$ cat config.mk
export PLATFORM = ihp-sg13g2
export DESIGN_NAME = multi_button_debounce
export DESIGN_NICKNAME = d
export VERILOG_FILES = /design/src/rtl/btn_debounce_pkg.sv /design/src/rtl/btn_tick_gen.sv /design/src/rtl/multi_button_debounce.sv
export SDC_FILE = /design/constraint.sdc
export NUM_CORES = 1
export LEC_CHECK = 0
export BUFFER_PORTS_ARGS = -buffer_cell sg13g2_buf_2
export CAP_MARGIN = 20
export CORE_UTILIZATION = 45
export CTS_CLUSTER_SIZE = 4
export DETAILED_ROUTE_END_ITERATION = 16
export SETUP_SLACK_MARGIN = 0.15
export SLEW_MARGIN = 20
export SYNTH_ARGS = -nofsm -noshare
export SYNTH_HDL_FRONTEND = slang
export SYNTH_SLANG_ARGS = --single-unit
$ cat constraint.sdc
create_clock -name clk -period 3.62 [get_ports clk]
set_clock_uncertainty 0.15 [all_clocks]
set_input_delay 0.181 -clock clk [delete_from_list [all_inputs] [get_ports clk]]
set_output_delay 0.181 -clock clk [all_outputs]
set_load 0.02 [all_outputs]
$ cat src/rtl/btn_debounce_pkg.sv
// -----------------------------------------------------------------------------
// btn_debounce_pkg
//   Shared constants and helpers for the multi-channel button debouncer.
//   Default timing constants assume a 50 MHz clock and a 1 ms tick.
//   cnt_width() sizes a counter that must hold values 0..max_val.
// -----------------------------------------------------------------------------
package btn_debounce_pkg;

    localparam int TICK_DIV_1MS_50MHZ = 50000;
    localparam int DEBOUNCE_10MS      = 10;
    localparam int HOLD_500MS         = 500;
    localparam int REPEAT_100MS       = 100;

    // Width of a counter that must represent 0..max_val (never less than 1 bit).
    function automatic int cnt_width(input int max_val);
        return (max_val < 1) ? 1 : $clog2(max_val + 1);
    endfunction

endpackage

$ cat src/rtl/btn_tick_gen.sv
// -----------------------------------------------------------------------------
// btn_tick_gen
//   Free-running prescaler shared by all button channels. Counts
//   0..TICK_DIV-1 and raises tick for one clock when the count is TICK_DIV-1.
//
//   Ports:
//     clk   in   system clock
//     rst   in   asynchronous, active-high reset
//     tick  out  one-cycle pulse every TICK_DIV clocks
// -----------------------------------------------------------------------------
module btn_tick_gen
    import btn_debounce_pkg::*;
#(
    parameter int TICK_DIV = TICK_DIV_1MS_50MHZ
) (
    input  logic clk,
    input  logic rst,
    output logic tick
);

    localparam int CNT_W = cnt_width(TICK_DIV - 1);
    localparam logic [CNT_W-1:0] CNT_MAX = CNT_W'(TICK_DIV - 1);

    logic [CNT_W-1:0] cnt_q;
    logic [CNT_W-1:0] cnt_d;

    assign tick  = (cnt_q == CNT_MAX);
    assign cnt_d = tick ? '0 : cnt_q + 1'b1;

    // NOTE: clocked state uses non-blocking assignments so every flop samples
    // the pre-edge value of its neighbours, independent of statement order.
    always_ff @(posedge clk or posedge rst) begin
        if (rst) begin
            cnt_q <= '0;
        end else begin
            cnt_q <= cnt_d;
        end
    end

endmodule

$ cat src/rtl/multi_button_debounce.sv
// -----------------------------------------------------------------------------
// multi_button_debounce
//   N independent button channels sharing one tick prescaler. Each channel:
//   2-flop synchroniser, optional inversion, tick-based debounce counter,
//   registered press/release pulses and a long-press level.
//
//   Optional feature macro: BTN_AUTOREPEAT_EN
//     defined   -> btn_down also pulses when btn_long rises and then every
//                  REPEAT_TICKS ticks while the button stays pressed.
//     undefined -> btn_down pulses only on a press commit.
//
//   Ports:
//     clk        in   system clock
//     rst        in   asynchronous, active-high reset
//     btn_in     in   raw button pins
//     btn_state  out  debounced level, 1 = pressed
//     btn_down   out  one-cycle press pulse per channel
//     btn_up     out  one-cycle release pulse per channel
//     btn_long   out  high while held for at least HOLD_TICKS ticks
// -----------------------------------------------------------------------------
module multi_button_debounce
    import btn_debounce_pkg::*;
#(
    parameter int N_BTN          = 4,
    parameter int TICK_DIV       = TICK_DIV_1MS_50MHZ,
    parameter int DEBOUNCE_TICKS = DEBOUNCE_10MS,
    parameter int HOLD_TICKS     = HOLD_500MS,
    parameter int REPEAT_TICKS   = REPEAT_100MS,
    parameter int ACTIVE_LOW     = 0
) (
    input  logic             clk,
    input  logic             rst,
    input  logic [N_BTN-1:0] btn_in,
    output logic [N_BTN-1:0] btn_state,
    output logic [N_BTN-1:0] btn_down,
    output logic [N_BTN-1:0] btn_up,
    output logic [N_BTN-1:0] btn_long
);

    localparam int DEB_W  = cnt_width(DEBOUNCE_TICKS - 1);
    localparam int HOLD_W = cnt_width(HOLD_TICKS);
    localparam int REP_W  = cnt_width(REPEAT_TICKS - 1);

    localparam logic [DEB_W-1:0]  DEB_MAX  = DEB_W'(DEBOUNCE_TICKS - 1);
    localparam logic [HOLD_W-1:0] HOLD_MAX = HOLD_W'(HOLD_TICKS);
    // Inactive pin level; also what the synchronisers reset to.
    localparam logic INV = (ACTIVE_LOW != 0);

    if (TICK_DIV < 2 || DEBOUNCE_TICKS < 1 || REPEAT_TICKS < 1) begin : g_param_err
        $error("multi_button_debounce: TICK_DIV must be >= 2, DEBOUNCE_TICKS and REPEAT_TICKS >= 1");
    end

    logic tick;

    btn_tick_gen #(
        .TICK_DIV (TICK_DIV)
    ) u_tick_gen (
        .clk  (clk),
        .rst  (rst),
        .tick (tick)
    );

    for (genvar i = 0; i < N_BTN; i++) begin : g_ch
        logic              sync1_q, sync2_q;
        logic              s;
        logic              state_q, state_d;
        logic [DEB_W-1:0]  deb_q, deb_d;
        logic [HOLD_W-1:0] hold_q, hold_d;
        logic              long_q, long_d;
        logic              down_q, down_d;
        logic              up_q, up_d;

        assign s = sync2_q ^ INV;

        // NOTE: every always_comb output gets a default first, so no path
        // leaves a value unassigned and no latch is inferred.
        always_comb begin
            state_d = state_q;
            deb_d   = deb_q;
            if (s == state_q) begin
                deb_d = '0;
            end else if (tick) begin
                if (deb_q == DEB_MAX) begin
                    state_d = s;
                    deb_d   = '0;
                end else begin
                    deb_d = deb_q + 1'b1;
                end
            end

            hold_d = hold_q;
            if (!state_q) begin
                hold_d = '0;
            end else if (tick && hold_q != HOLD_MAX) begin
                hold_d = hold_q + 1'b1;
            end

            // Gating with state_d makes a release on the threshold tick win,
            // and drops btn_long in the same cycle btn_state falls.
            long_d = state_d && (hold_d == HOLD_MAX);
            up_d   = state_q && !state_d;
        end

`ifdef BTN_AUTOREPEAT_EN
        logic [REP_W-1:0] rep_q, rep_d;
        logic             rep_fire;

        // rep_cnt runs only once btn_long is up; it restarts from 0 whenever
        // btn_long is low, which also covers the clear on release.
        always_comb begin
            rep_d    = rep_q;
            rep_fire = 1'b0;
            if (!long_q) begin
                rep_d = '0;
            end else if (tick) begin
                if (rep_q == REP_W'(REPEAT_TICKS - 1)) begin
                    rep_d    = '0;
                    rep_fire = 1'b1;
                end else begin
                    rep_d = rep_q + 1'b1;
                end
            end
            down_d = (state_d && !state_q) || (long_d && !long_q) || (rep_fire && state_d);
        end

        always_ff @(posedge clk or posedge rst) begin
            if (rst) begin
                rep_q <= '0;
            end else begin
                rep_q <= rep_d;
            end
        end
`else
        assign down_d = state_d && !state_q;
`endif

        always_ff @(posedge clk or posedge rst) begin
            if (rst) begin
                sync1_q <= INV;
                sync2_q <= INV;
                state_q <= 1'b0;
                deb_q   <= '0;
                hold_q  <= '0;
                long_q  <= 1'b0;
                down_q  <= 1'b0;
                up_q    <= 1'b0;
            end else begin
                sync1_q <= btn_in[i];
                sync2_q <= sync1_q;
                state_q <= state_d;
                deb_q   <= deb_d;
                hold_q  <= hold_d;
                long_q  <= long_d;
                down_q  <= down_d;
                up_q    <= up_d;
            end
        end

        assign btn_state[i] = state_q;
        assign btn_down[i]  = down_q;
        assign btn_up[i]    = up_q;
        assign btn_long[i]  = long_q;
    end

endmodule

==> results.toml, run 1 <==
[route]
vias = 3214
vias_per_cell = 6.34
wire_per_inst_microns = 23.2
post-route-drc-count = 0
metal2_length_microns = 6310
drt_first_pass_iters = 4
wl_metal4_microns = 265
drt_iter0_markers = 117
wl_microns = 11800
ant_nets = 0
dr_wl_metal3_microns = 5180

[cells_and_area]
num_antenna_cells = 0
nets = 511
drive_above_1_share = 0.0907
fin_cells = 507
synthToLayoutAreaGrowth_pct = 6.21

[min_path]
hold_path_class = "flip-flop to flip-flop"

[setup_path]
regToRegStartpoint = "u_tick_gen.cnt_q[6]"
end_kind = "flip-flop"
start_kind = "flip-flop"
slowest_stage = "nand4_1"
critPathTopFamily = "simple AND/OR/NAND/NOR gates"
critPathKind = "flip-flop to flip-flop"
cp.required_ns = 3.67
crit_buf_inv = 4
crit_cells = 10
crit_path_end = "g_ch[0].deb_q[3]"
ff2ff_path_depth = 10
cp-startpoint = "u_tick_gen.cnt_q[6]"
r2r_slack_ns = 1.30
slowest_delay_ns = 0.42
worst_path_most_repeated_cell = "buf_1"
worstPathCellList = "nor2b_2, nand4_1, nor3_1, buf_1, buf_1, buf_1, buf_1, and4_1, o21ai_1, a21oi_1"
path_max_fanout = 8
reg2reg_to = "g_ch[0].deb_q[3]"
crit_arrival_ns = 2.38

[clock_network]
cts_tree = "done"
cts_buffer_depth = 2
ctsHtreeMaxLevel = 4
root_buffer = "buf_4"
clk_latency_ns = 0.33
cts_buffers = 17
clk_pin_slew_worst_paths_ns = 0.04
cts_setup_buffers = 0
cts.sinks = 92

[global_route]
grt_pass1_vias = 3312
antenna_found_initial = 0
gr-usage-all-layers = 0.0587
gr-total-overflow = 0
grt_max_degree = 17
grt_pass1_wl_microns = 19700

[sta]
rsz0062_at_grt = "no"
slew_violations = 0
fin_ws_ns = 1.30
setup_viol = 0
drv_fanout = 1
tightest_slew_ns = 0.472
hold_violations = 0
max_freq_mhz = 431
fin_crit_sh = 0.642
maxSlewHeadroom = 0.812
period_minus_slack_ns = 2.32
timing.setup.tns_ns = 0

[synthesis]
syn-num-nets = 482
synth_top_area_cell = "dfrbpq_1"
synth-seq-area-share = 0.549
yosysUniqueCellTypes = 33
avgSynthCellArea_sq_um = 17.3
synth_seq_cells = 92
ys_top_cells_by_area = "dfrbpq_1, xnor2_1, nor2_1, xor2_1, nand2_1"
synth.most_common_cell = "dfrbpq_1"
yosys_warnings = 1
netlist_instances = 476
synth_flop_cell = "dfrbpq_1"
netlist_top_cells_count = "dfrbpq_1, nor2_1, nand2_1"
synthesis.area_sq_mm = 0.00822
synth_top_cell_area_share = 0.549

[floorplan]
start_util = 0.462
nWellTaps = 0
io_pins = 22
die_width_microns = 170
die_y_microns = 170
fp.coreArea_sq_mm = 0.0178
dieArea_sq_mm = 0.0289
rows = 35

[place]
port_buffers = 21
gp_congestion = 0.462
pre_cts_ws_ns = 1.34
dp_cells = 482
dpl.hpwl_microns = 8690

[pwr]
power_density_mw_per_mm2 = 227
peakVddDrop_v = 0.00157
p_leak_nw = 601

[outcome]
violations = "fanout limit"
status = "complete, but fails checks"

[job]
maxCapViolCount = 0
## how the worst min path moves through the flow
stage | start | to | depth (start not counted)
2_1_floorplan | g_ch[0].sync1_q | g_ch[0].s | 0
3_3_place_gp | g_ch[3].sync1_q | g_ch[3].s | 0
3_5_place_dp | g_ch[2].sync1_q | g_ch[2].s | 0
4_1_cts | g_ch[2].sync1_q | g_ch[2].s | 0
5_1_grt | g_ch[3].sync1_q | g_ch[3].s | 0
6_report | g_ch[1].sync1_q | g_ch[1].s | 0
## worst reg2reg max path: stages, from the launching register on
cell	delay (ns)
dfrbpq_1	0.22
nor2b_2	0.13
nand4_1	0.42
nor3_1	0.22
buf_1	0.20
buf_1	0.20
buf_1	0.18
buf_1	0.15
and4_1	0.18
o21ai_1	0.07
a21oi_1	0.08
## sequential cells by signal, summed over array words and instances, names as in the netlist
signal and cells:
g_ch.down_q 4, u_tick_gen.cnt_q 16, g_ch.state_q 4, g_ch.s 4, g_ch.deb_q 16, g_ch.up_q 4
g_ch.sync1_q 4, g_ch.long_q 4, g_ch.hold_q 36
## stage by stage
stage	hold slack (ns)	util	power, mW	instance area, sq um
after global placement	0.0341	0.464	1.41	8250
final	0.0419	0.491	1.98	8730
after global routing	0.0477	0.491	2.03	8730
after CTS	0.0440	0.491	1.99	8730
after floorplan	0.0336	-	1.40	8220
after detailed placement	0.0342	0.464	1.41	8250
## cells by family (layout without fill, tap and decap cells)
group / count (synthesis) / after routing / synth area share
muxes: 4 / 4 / 0.00883
DFF: 92 / 92 / 0.549
xor gates and xnor gates: 51 / 51 / 0.0901
buffers and inverters: 67 / 98 / 0.0594
AOI/OAI and AO/OA: 42 / 42 / 0.0479
and+or+nand+nor: 220 / 220 / 0.245
## power by group
group	internal, mW	total, mW	switching, mW
registers	1.37	1.37	0.00166
clock network	0.336	0.583	0.246
logic	0.00674	0.0226	0.0158
total	1.71	1.98	0.263
## per-layer routing
| layer | part of all wire | global-route usage | vias to the layer above |
|---|---|---|---|
| Metal2 | 0.54 | 0.145 | 1443 |
| Metal3 | 0.44 | 0.0946 | 63 |
| Metal5 | 0 | 0 | - |
| Metal1 | - | - | 1708 |
| Metal4 | 0.023 | 0 | 0 |
## layout make-up
class / count / area [sq um]
flip-flops and latches: 92 / 4510
clock buffers: 17 / 392
multi-input cells: 317 / 3220
clock inverters: 4 / 21.8
repair buffers: 50 / 437
inverters: 27 / 147
fillers: 1023 / 9060
## cells in the final DEF, fill, tap and decap left out, types with 4 or more instances in the layout
cell,instances
a21oi_1,22
and2_1,9
and4_1,8
buf_1,25
buf_2,21
buf_8,16
dfrbpq_1,92
dlygate4sd3_1,4
inv_1,31
mux2_1,4
nand2_1,43
nand2b_1,4
nand3_1,21
nand3b_1,5
nand4_1,16
nor2_1,50
nor2b_1,11
nor3_1,18
nor4_1,14
o21ai_1,17
or2_1,6
xnor2_1,27
xor2_1,24
## repair_timing
item,in CTS,in global routing
resized for setup,0,0
hold endpoints to repair,4,0
endpoints found under the setup margin,0,0
hold buffers,4,0
Note: power is estimated with default switching activity, not from simulation.
==> run 2, diff against run 1 <==
- clock period: 3.62 -> 2.4 ns (I/O delays scaled with it)
==> run 2 against run 1 <==
The run still ends with fanout limit unresolved; final area up 0.19%; first-iteration DRC count up 3.4%; die area unchanged; cell count up 0.39%; register-to-register slack worse by 0.78 ns; global-route usage down 0.076 points; sequential share of layout area down 0.096 points; maximum frequency up 24%; power up 50%; hold slack worse by 0.024 ns; non-clock buffer count up 2; critical path type unchanged.
==> results.toml, run 2 (synthesis gave the netlist of run 1 again) <==
[cells_and_area]
seqCellArea_sq_mm = 0.00451
num_antenna_cells = 0
nets = 513
mostFrequentLayoutCells = "dfrbpq_1, nor2_1, nand2_1"
biggestRegsByFlops = "g_ch.hold_q: 36 flops, g_ch.deb_q: 16 flops, u_tick_gen.cnt_q: 16 flops"
final_common_cell = "dfrbpq_1"
multi_input_area_sq_mm = 0.00322
fin_cells = 509
final_core_util = 0.492
fin_area_sq_mm = 0.00874
drive_above_1_share = 0.0923
largest_reg_flops = 36
synthToLayoutAreaGrowth_pct = 6.40
final.fill_count = 987
largest_register = "g_ch.hold_q"

[place]
dpl-instance-area_sq_mm = 0.00826
port_buffers = 21
gp_congestion = 0.465
dpl.hpwl_microns = 8450
dp_cells = 484

[pwr]
p_leak_nw = 606
sw_frac_of_total = 0.131
p_switching_mw = 0.390
pwr-share-clk = 0.293
peakVddDrop_v = 0.00487
seqPwrFrac = 0.696
p_int_mw = 2.58
power_density_mw_per_mm2 = 340
p_comb_frac = 0.011

[floorplan]
io_pins = 22
start_util = 0.462
die_y_microns = 170
dieArea_sq_mm = 0.0289
die_width_microns = 170
rows = 35
fp.coreArea_sq_mm = 0.0178
nWellTaps = 0

[setup_path]
crit_arrival_ns = 1.93
end_kind = "flip-flop"
crit_path_end = "g_ch[2].deb_q[3]"
r2r_slack_ns = 0.52
cp.required_ns = 2.45
ff2ff_path_depth = 9
regToRegStartpoint = "u_tick_gen.cnt_q[13]"
reg2reg_to = "g_ch[2].deb_q[3]"
cp-startpoint = "u_tick_gen.cnt_q[13]"
path_max_fanout = 8
start_kind = "flip-flop"
critPathKind = "flip-flop to flip-flop"

[clock_network]
cts_buffers = 17
cts.sinks = 92
ctsHtreeMaxLevel = 4
root_buffer = "buf_4"
cts_setup_buffers = 0
post_cts_resized = 0
clk_pin_slew_worst_paths_ns = 0.03
cts_buffer_depth = 2
clk_latency_ns = 0.33
cts_tree = "done"

[sta]
period_minus_slack_ns = 1.88
fin_crit_sh = 0.783
hold_ws_ns = 0.0182
drv_fanout = 1
max_freq_mhz = 532
rsz0062_at_grt = "no"
tightest_slew_ns = 0.310
timing.setup.tns_ns = 0
maxSlewHeadroom = 0.877
setup_viol = 0
hold_violations = 0
slew_violations = 0

[outcome]
violations = "fanout limit"
status = "complete, but fails checks"

[route]
post-route-drc-count = 0
dr_wl_metal3_microns = 5010
vias = 3227
top_layer = "Metal5"
wl_metal4_microns = 358
wl_microns = 11500
drt_iter0_markers = 121
vias_per_cell = 6.34
drt_first_pass_iters = 4
wire_per_inst_microns = 22.5
ant_nets = 0
metal2_length_microns = 6090

[min_path]
hold_path_class = "input port to asynchronous set/reset pin"

[global_route]
gr-usage-all-layers = 0.0579
antenna_found_initial = 0
grt_pass1_wl_microns = 19500
gr-total-overflow = 0
grt_pass1_vias = 3315
grt_max_degree = 17

[job]
maxCapViolCount = 0
==> run 2: changes by cell type in the layout (fill, tap and decap cells not counted), sizes merged <==
cell / change
buf: +2
==> run 2: through the flow <==
stage	power [mW]	setup slack (ns)
6_report	2.97	0.520
3_3_place_gp	2.12	0.536
5_1_grt	3.06	0.341
2_1_floorplan	2.11	0.334
3_5_place_dp	2.12	0.527
4_1_cts	3.01	0.510
==> run 2: repair_timing <==
item / CTS / global route
hold buffers: 4 / 0
setup endpoints to repair: 0 / 0
hold endpoints to repair: 4 / 0
==> run 2: cell type report <==
cell class	instances	area share
sequential	92	0.516
multi-input combinational	317	0.368
clock buffer	17	0.0448
inverter	27	0.0168
timing repair buffer	52	0.0519
clock inverter	4	0.00249
==> run 2: critical path: stages (launching register included) <==
cell and delay, ns:
dfrbpq_1 0.21, nor2_1 0.14, nand2_1 0.19, nor3_1 0.20
buf_1 0.20, buf_2 0.17, buf_1 0.17, and4_1 0.19
o21ai_1 0.06, a21oi_1 0.08
==> run 2: worst min-delay path by stage <==
stage	to	cells after the start	slack [ns]	from
after global routing	g_ch[3].hold_q[7]	2	0.03	rst
after CTS	g_ch[3].hold_q[7]	2	0.02	rst
after floorplan	g_ch[0].sync1_q	0	0.002	btn_in[0]
final	g_ch[3].hold_q[7]	2	0.02	rst
after detailed placement	g_ch[2].s	0	0.04	g_ch[2].sync1_q
after global placement	g_ch[3].s	0	0.03	g_ch[3].sync1_q
==> run 2: power by group through the flow <==
| stage | combinational [mW] | clock (mW) | sequential [mW] |
|---|---|---|---|
| floorplan | 0.0172 | 0 | 2.10 |
| global placement | 0.0305 | 0 | 2.09 |
| detailed placement | 0.0312 | 0 | 2.09 |
| CTS | 0.0352 | 0.902 | 2.07 |
| global route | 0.0386 | 0.959 | 2.07 |
| finish | 0.0341 | 0.870 | 2.07 |
==> run 2: per-layer routing <==
layer   track usage  vias to the layer above
Metal1            -                     1713
Metal2        0.142                     1463
Metal3       0.0939                       49
Metal4     0.000473                        2
Metal5            0                        -
==> run 3, diff against run 2 <==
- clock period: 2.4 -> 1.75 ns (I/O delays scaled with it)
==> run 3 against run 2 <==
The run still ends with fanout limit unresolved; register-to-register slack lost 0.33 ns; hold slack improved by 0.026 ns; largest power group unchanged; utilization increased by 2.2 points; critical path type unchanged; first-iteration DRC count down 21%; clock power rose by 38%; via count grew 3.8%; wire length increased by 6.7%; die area did not move; sequential share of layout area down 2.0 points; largest cell class unchanged; non-clock buffer count grew 27.
==> results.toml, run 3 (synthesis gave the netlist of run 1 again) <==
[setup_path]
path_max_fanout = 6
slowest_delay_ns = 0.27
cp.required_ns = 1.79
slowest_stage = "or3_2"
start_kind = "flip-flop"
worstPathCellList = "and2_1, nand4_1, buf_2, or3_2, nor4_2, nand3b_1, a221oi_1"
end_kind = "flip-flop"
crit_arrival_ns = 1.60
critPathKind = "flip-flop to flip-flop"

[global_route]
grt_busiest_layer = "Metal2"
gr-usage-metal2 = 0.153
grt_max_degree = 17
gr-usage-metal4 = 0
gr-usage-all-layers = 0.0599
gr-total-overflow = 0
antenna_found_initial = 0
grt_pass1_vias = 3353
grt_pass1_wl_microns = 20300
use_metal3 = 0.0928

[pwr]
p_int_mw = 3.55
power_density_mw_per_mm2 = 448
sw_frac_of_total = 0.132
p_comb_frac = 0.012
peakVddDrop_v = 0.00657
seqPwrFrac = 0.694
pwr-share-clk = 0.294
p_switching_mw = 0.542
p_leak_nw = 585

[clock_network]
ctsHtreeMaxLevel = 4
cts_buffers = 17
clk_latency_ns = 0.33
root_buffer = "buf_4"
cts_tree = "done"
clk_pin_slew_worst_paths_ns = 0.04
cts.sinks = 92
cts_buffer_depth = 2

[floorplan]
start_util = 0.462
rows = 35
die_y_microns = 170
die_width_microns = 170
dieArea_sq_mm = 0.0289
nWellTaps = 0
io_pins = 22
fp.coreArea_sq_mm = 0.0178

[place]
gp_congestion = 0.470
dpl.hpwl_microns = 8820
pre_cts_ws_ns = 0.0440
port_buffers = 21
dpl-instance-area_sq_mm = 0.00834

[cells_and_area]
synthToLayoutAreaGrowth_pct = 11.2
largest_reg_flops = 36
largest_register = "g_ch.hold_q"
final_core_util = 0.514
nets = 540
fin_area_sq_mm = 0.00914
final_common_cell = "dfrbpq_1"
drive_above_1_share = 0.157
biggestRegsByFlops = "g_ch.hold_q: 36 flops, g_ch.deb_q: 16 flops, u_tick_gen.cnt_q: 16 flops"
mostFrequentLayoutCells = "dfrbpq_1, nor2_1, nand2_1"
num_antenna_cells = 0

[route]
dr_wl_metal3_microns = 5220
vias_per_cell = 6.25
wl_microns = 12200
drt_iter0_markers = 96
vias = 3349
metal2_length_microns = 6830
post-route-drc-count = 0
wire_per_inst_microns = 22.8
wl_metal4_microns = 182
drt_first_pass_iters = 4
ant_nets = 0

[outcome]
violations = "fanout limit"
status = "complete, but fails checks"

[sta]
fin_ws_ns = 0.191
max_freq_mhz = 641
slew_violations = 0
fin_crit_sh = 0.891
rsz0062_at_grt = "yes"
period_minus_slack_ns = 1.56
timing.setup.tns_ns = 0
hold_violations = 0
setup_viol = 0
hold_ws_ns = 0.0437
maxSlewHeadroom = 0.908
drv_fanout = 1
tightest_slew_ns = 0.231

[min_path]
hold_path_class = "flip-flop to flip-flop"

[job]
maxCapViolCount = 0
==> run 3: cell types whose count changed in the layout (fill, tap and decap cells not counted), moves of 2 or more <==
cell	change
nand2_1	-2
nor3_2	+2
dfrbpq_2	+10
buf_1	+12
nor4_1	-6
nor4_2	+6
dfrbpq_1	-10
nor3_1	-2
buf_2	+7
buf_4	+6
nand2_2	+2
==> run 3: path summary, 6_finish.rpt <==
| check | cells after the start | startpoint | slack (ns) | endpoint |
|---|---|---|---|---|
| hold / removal | 0 | g_ch[3].sync1_q | 0.04 | g_ch[3].s |
| setup / recovery | 7 | u_tick_gen.cnt_q[9] | 0.19 | g_ch[2].long_q |
| setup reg to reg | 7 | u_tick_gen.cnt_q[9] | 0.19 | g_ch[2].long_q |
| hold reg to reg | 0 | g_ch[3].sync1_q | 0.04 | g_ch[3].s |
| max in group asynchronous | 5 | rst | 0.66 | g_ch[3].hold_q[5] |
| min in group asynchronous | 3 | rst | 0.26 | u_tick_gen.cnt_q[13] |
==> run 3: metrics by stage <==
stage	instances	power [mW]
floorplan	476	2.89
CTS	525	4.12
global placement	493	2.91
finish	536	4.09
detailed placement	493	2.91
global route	536	4.21
==> run 3: what timing repair did <==
item / CTS / global route
pin swaps: 3 / 13
hold buffers: 5 / 0
setup buffers: 6 / 11
gates resized for setup: 10 / 23
endpoints found under the setup margin: 23 / 41
hold endpoints to repair: 6 / 0
==> run 3: power by group through the flow <==
| stage | clock network, mW | registers (mW) | logic [mW] |
|---|---|---|---|
| 2_1_floorplan | 0 | 2.87 | 0.0236 |
| 3_3_place_gp | 0 | 2.87 | 0.0425 |
| 3_5_place_dp | 0 | 2.87 | 0.0430 |
| 4_1_cts | 1.23 | 2.84 | 0.0498 |
| 5_1_grt | 1.32 | 2.84 | 0.0547 |
| 6_report | 1.20 | 2.84 | 0.0486 |
==> run 3: worst max-delay path: cells and delay by family, from the launching register on <==
kind | cells | cell delay, ns
buffers and inverters | 1 | 0.12
AOI/OAI and AO/OA | 1 | 0.14
and+or+nand+nor | 5 | 0.82
DFF | 1 | 0.19
==> run 3: final cells by class <==
class	count	area [sq um]
sequential	92	4530
timing repair buffer	79	731
multi-input combinational	317	3320
fill	982	8650
inverter	27	149
clock inverter	4	21.8
clock buffer	17	392
==> run 3: per-layer routing <==
metal,vias to the layer above,share of wire
Metal5,-,0
Metal4,0,0.015
Metal3,43,0.43
Metal2,1535,0.56
Metal1,1771,-
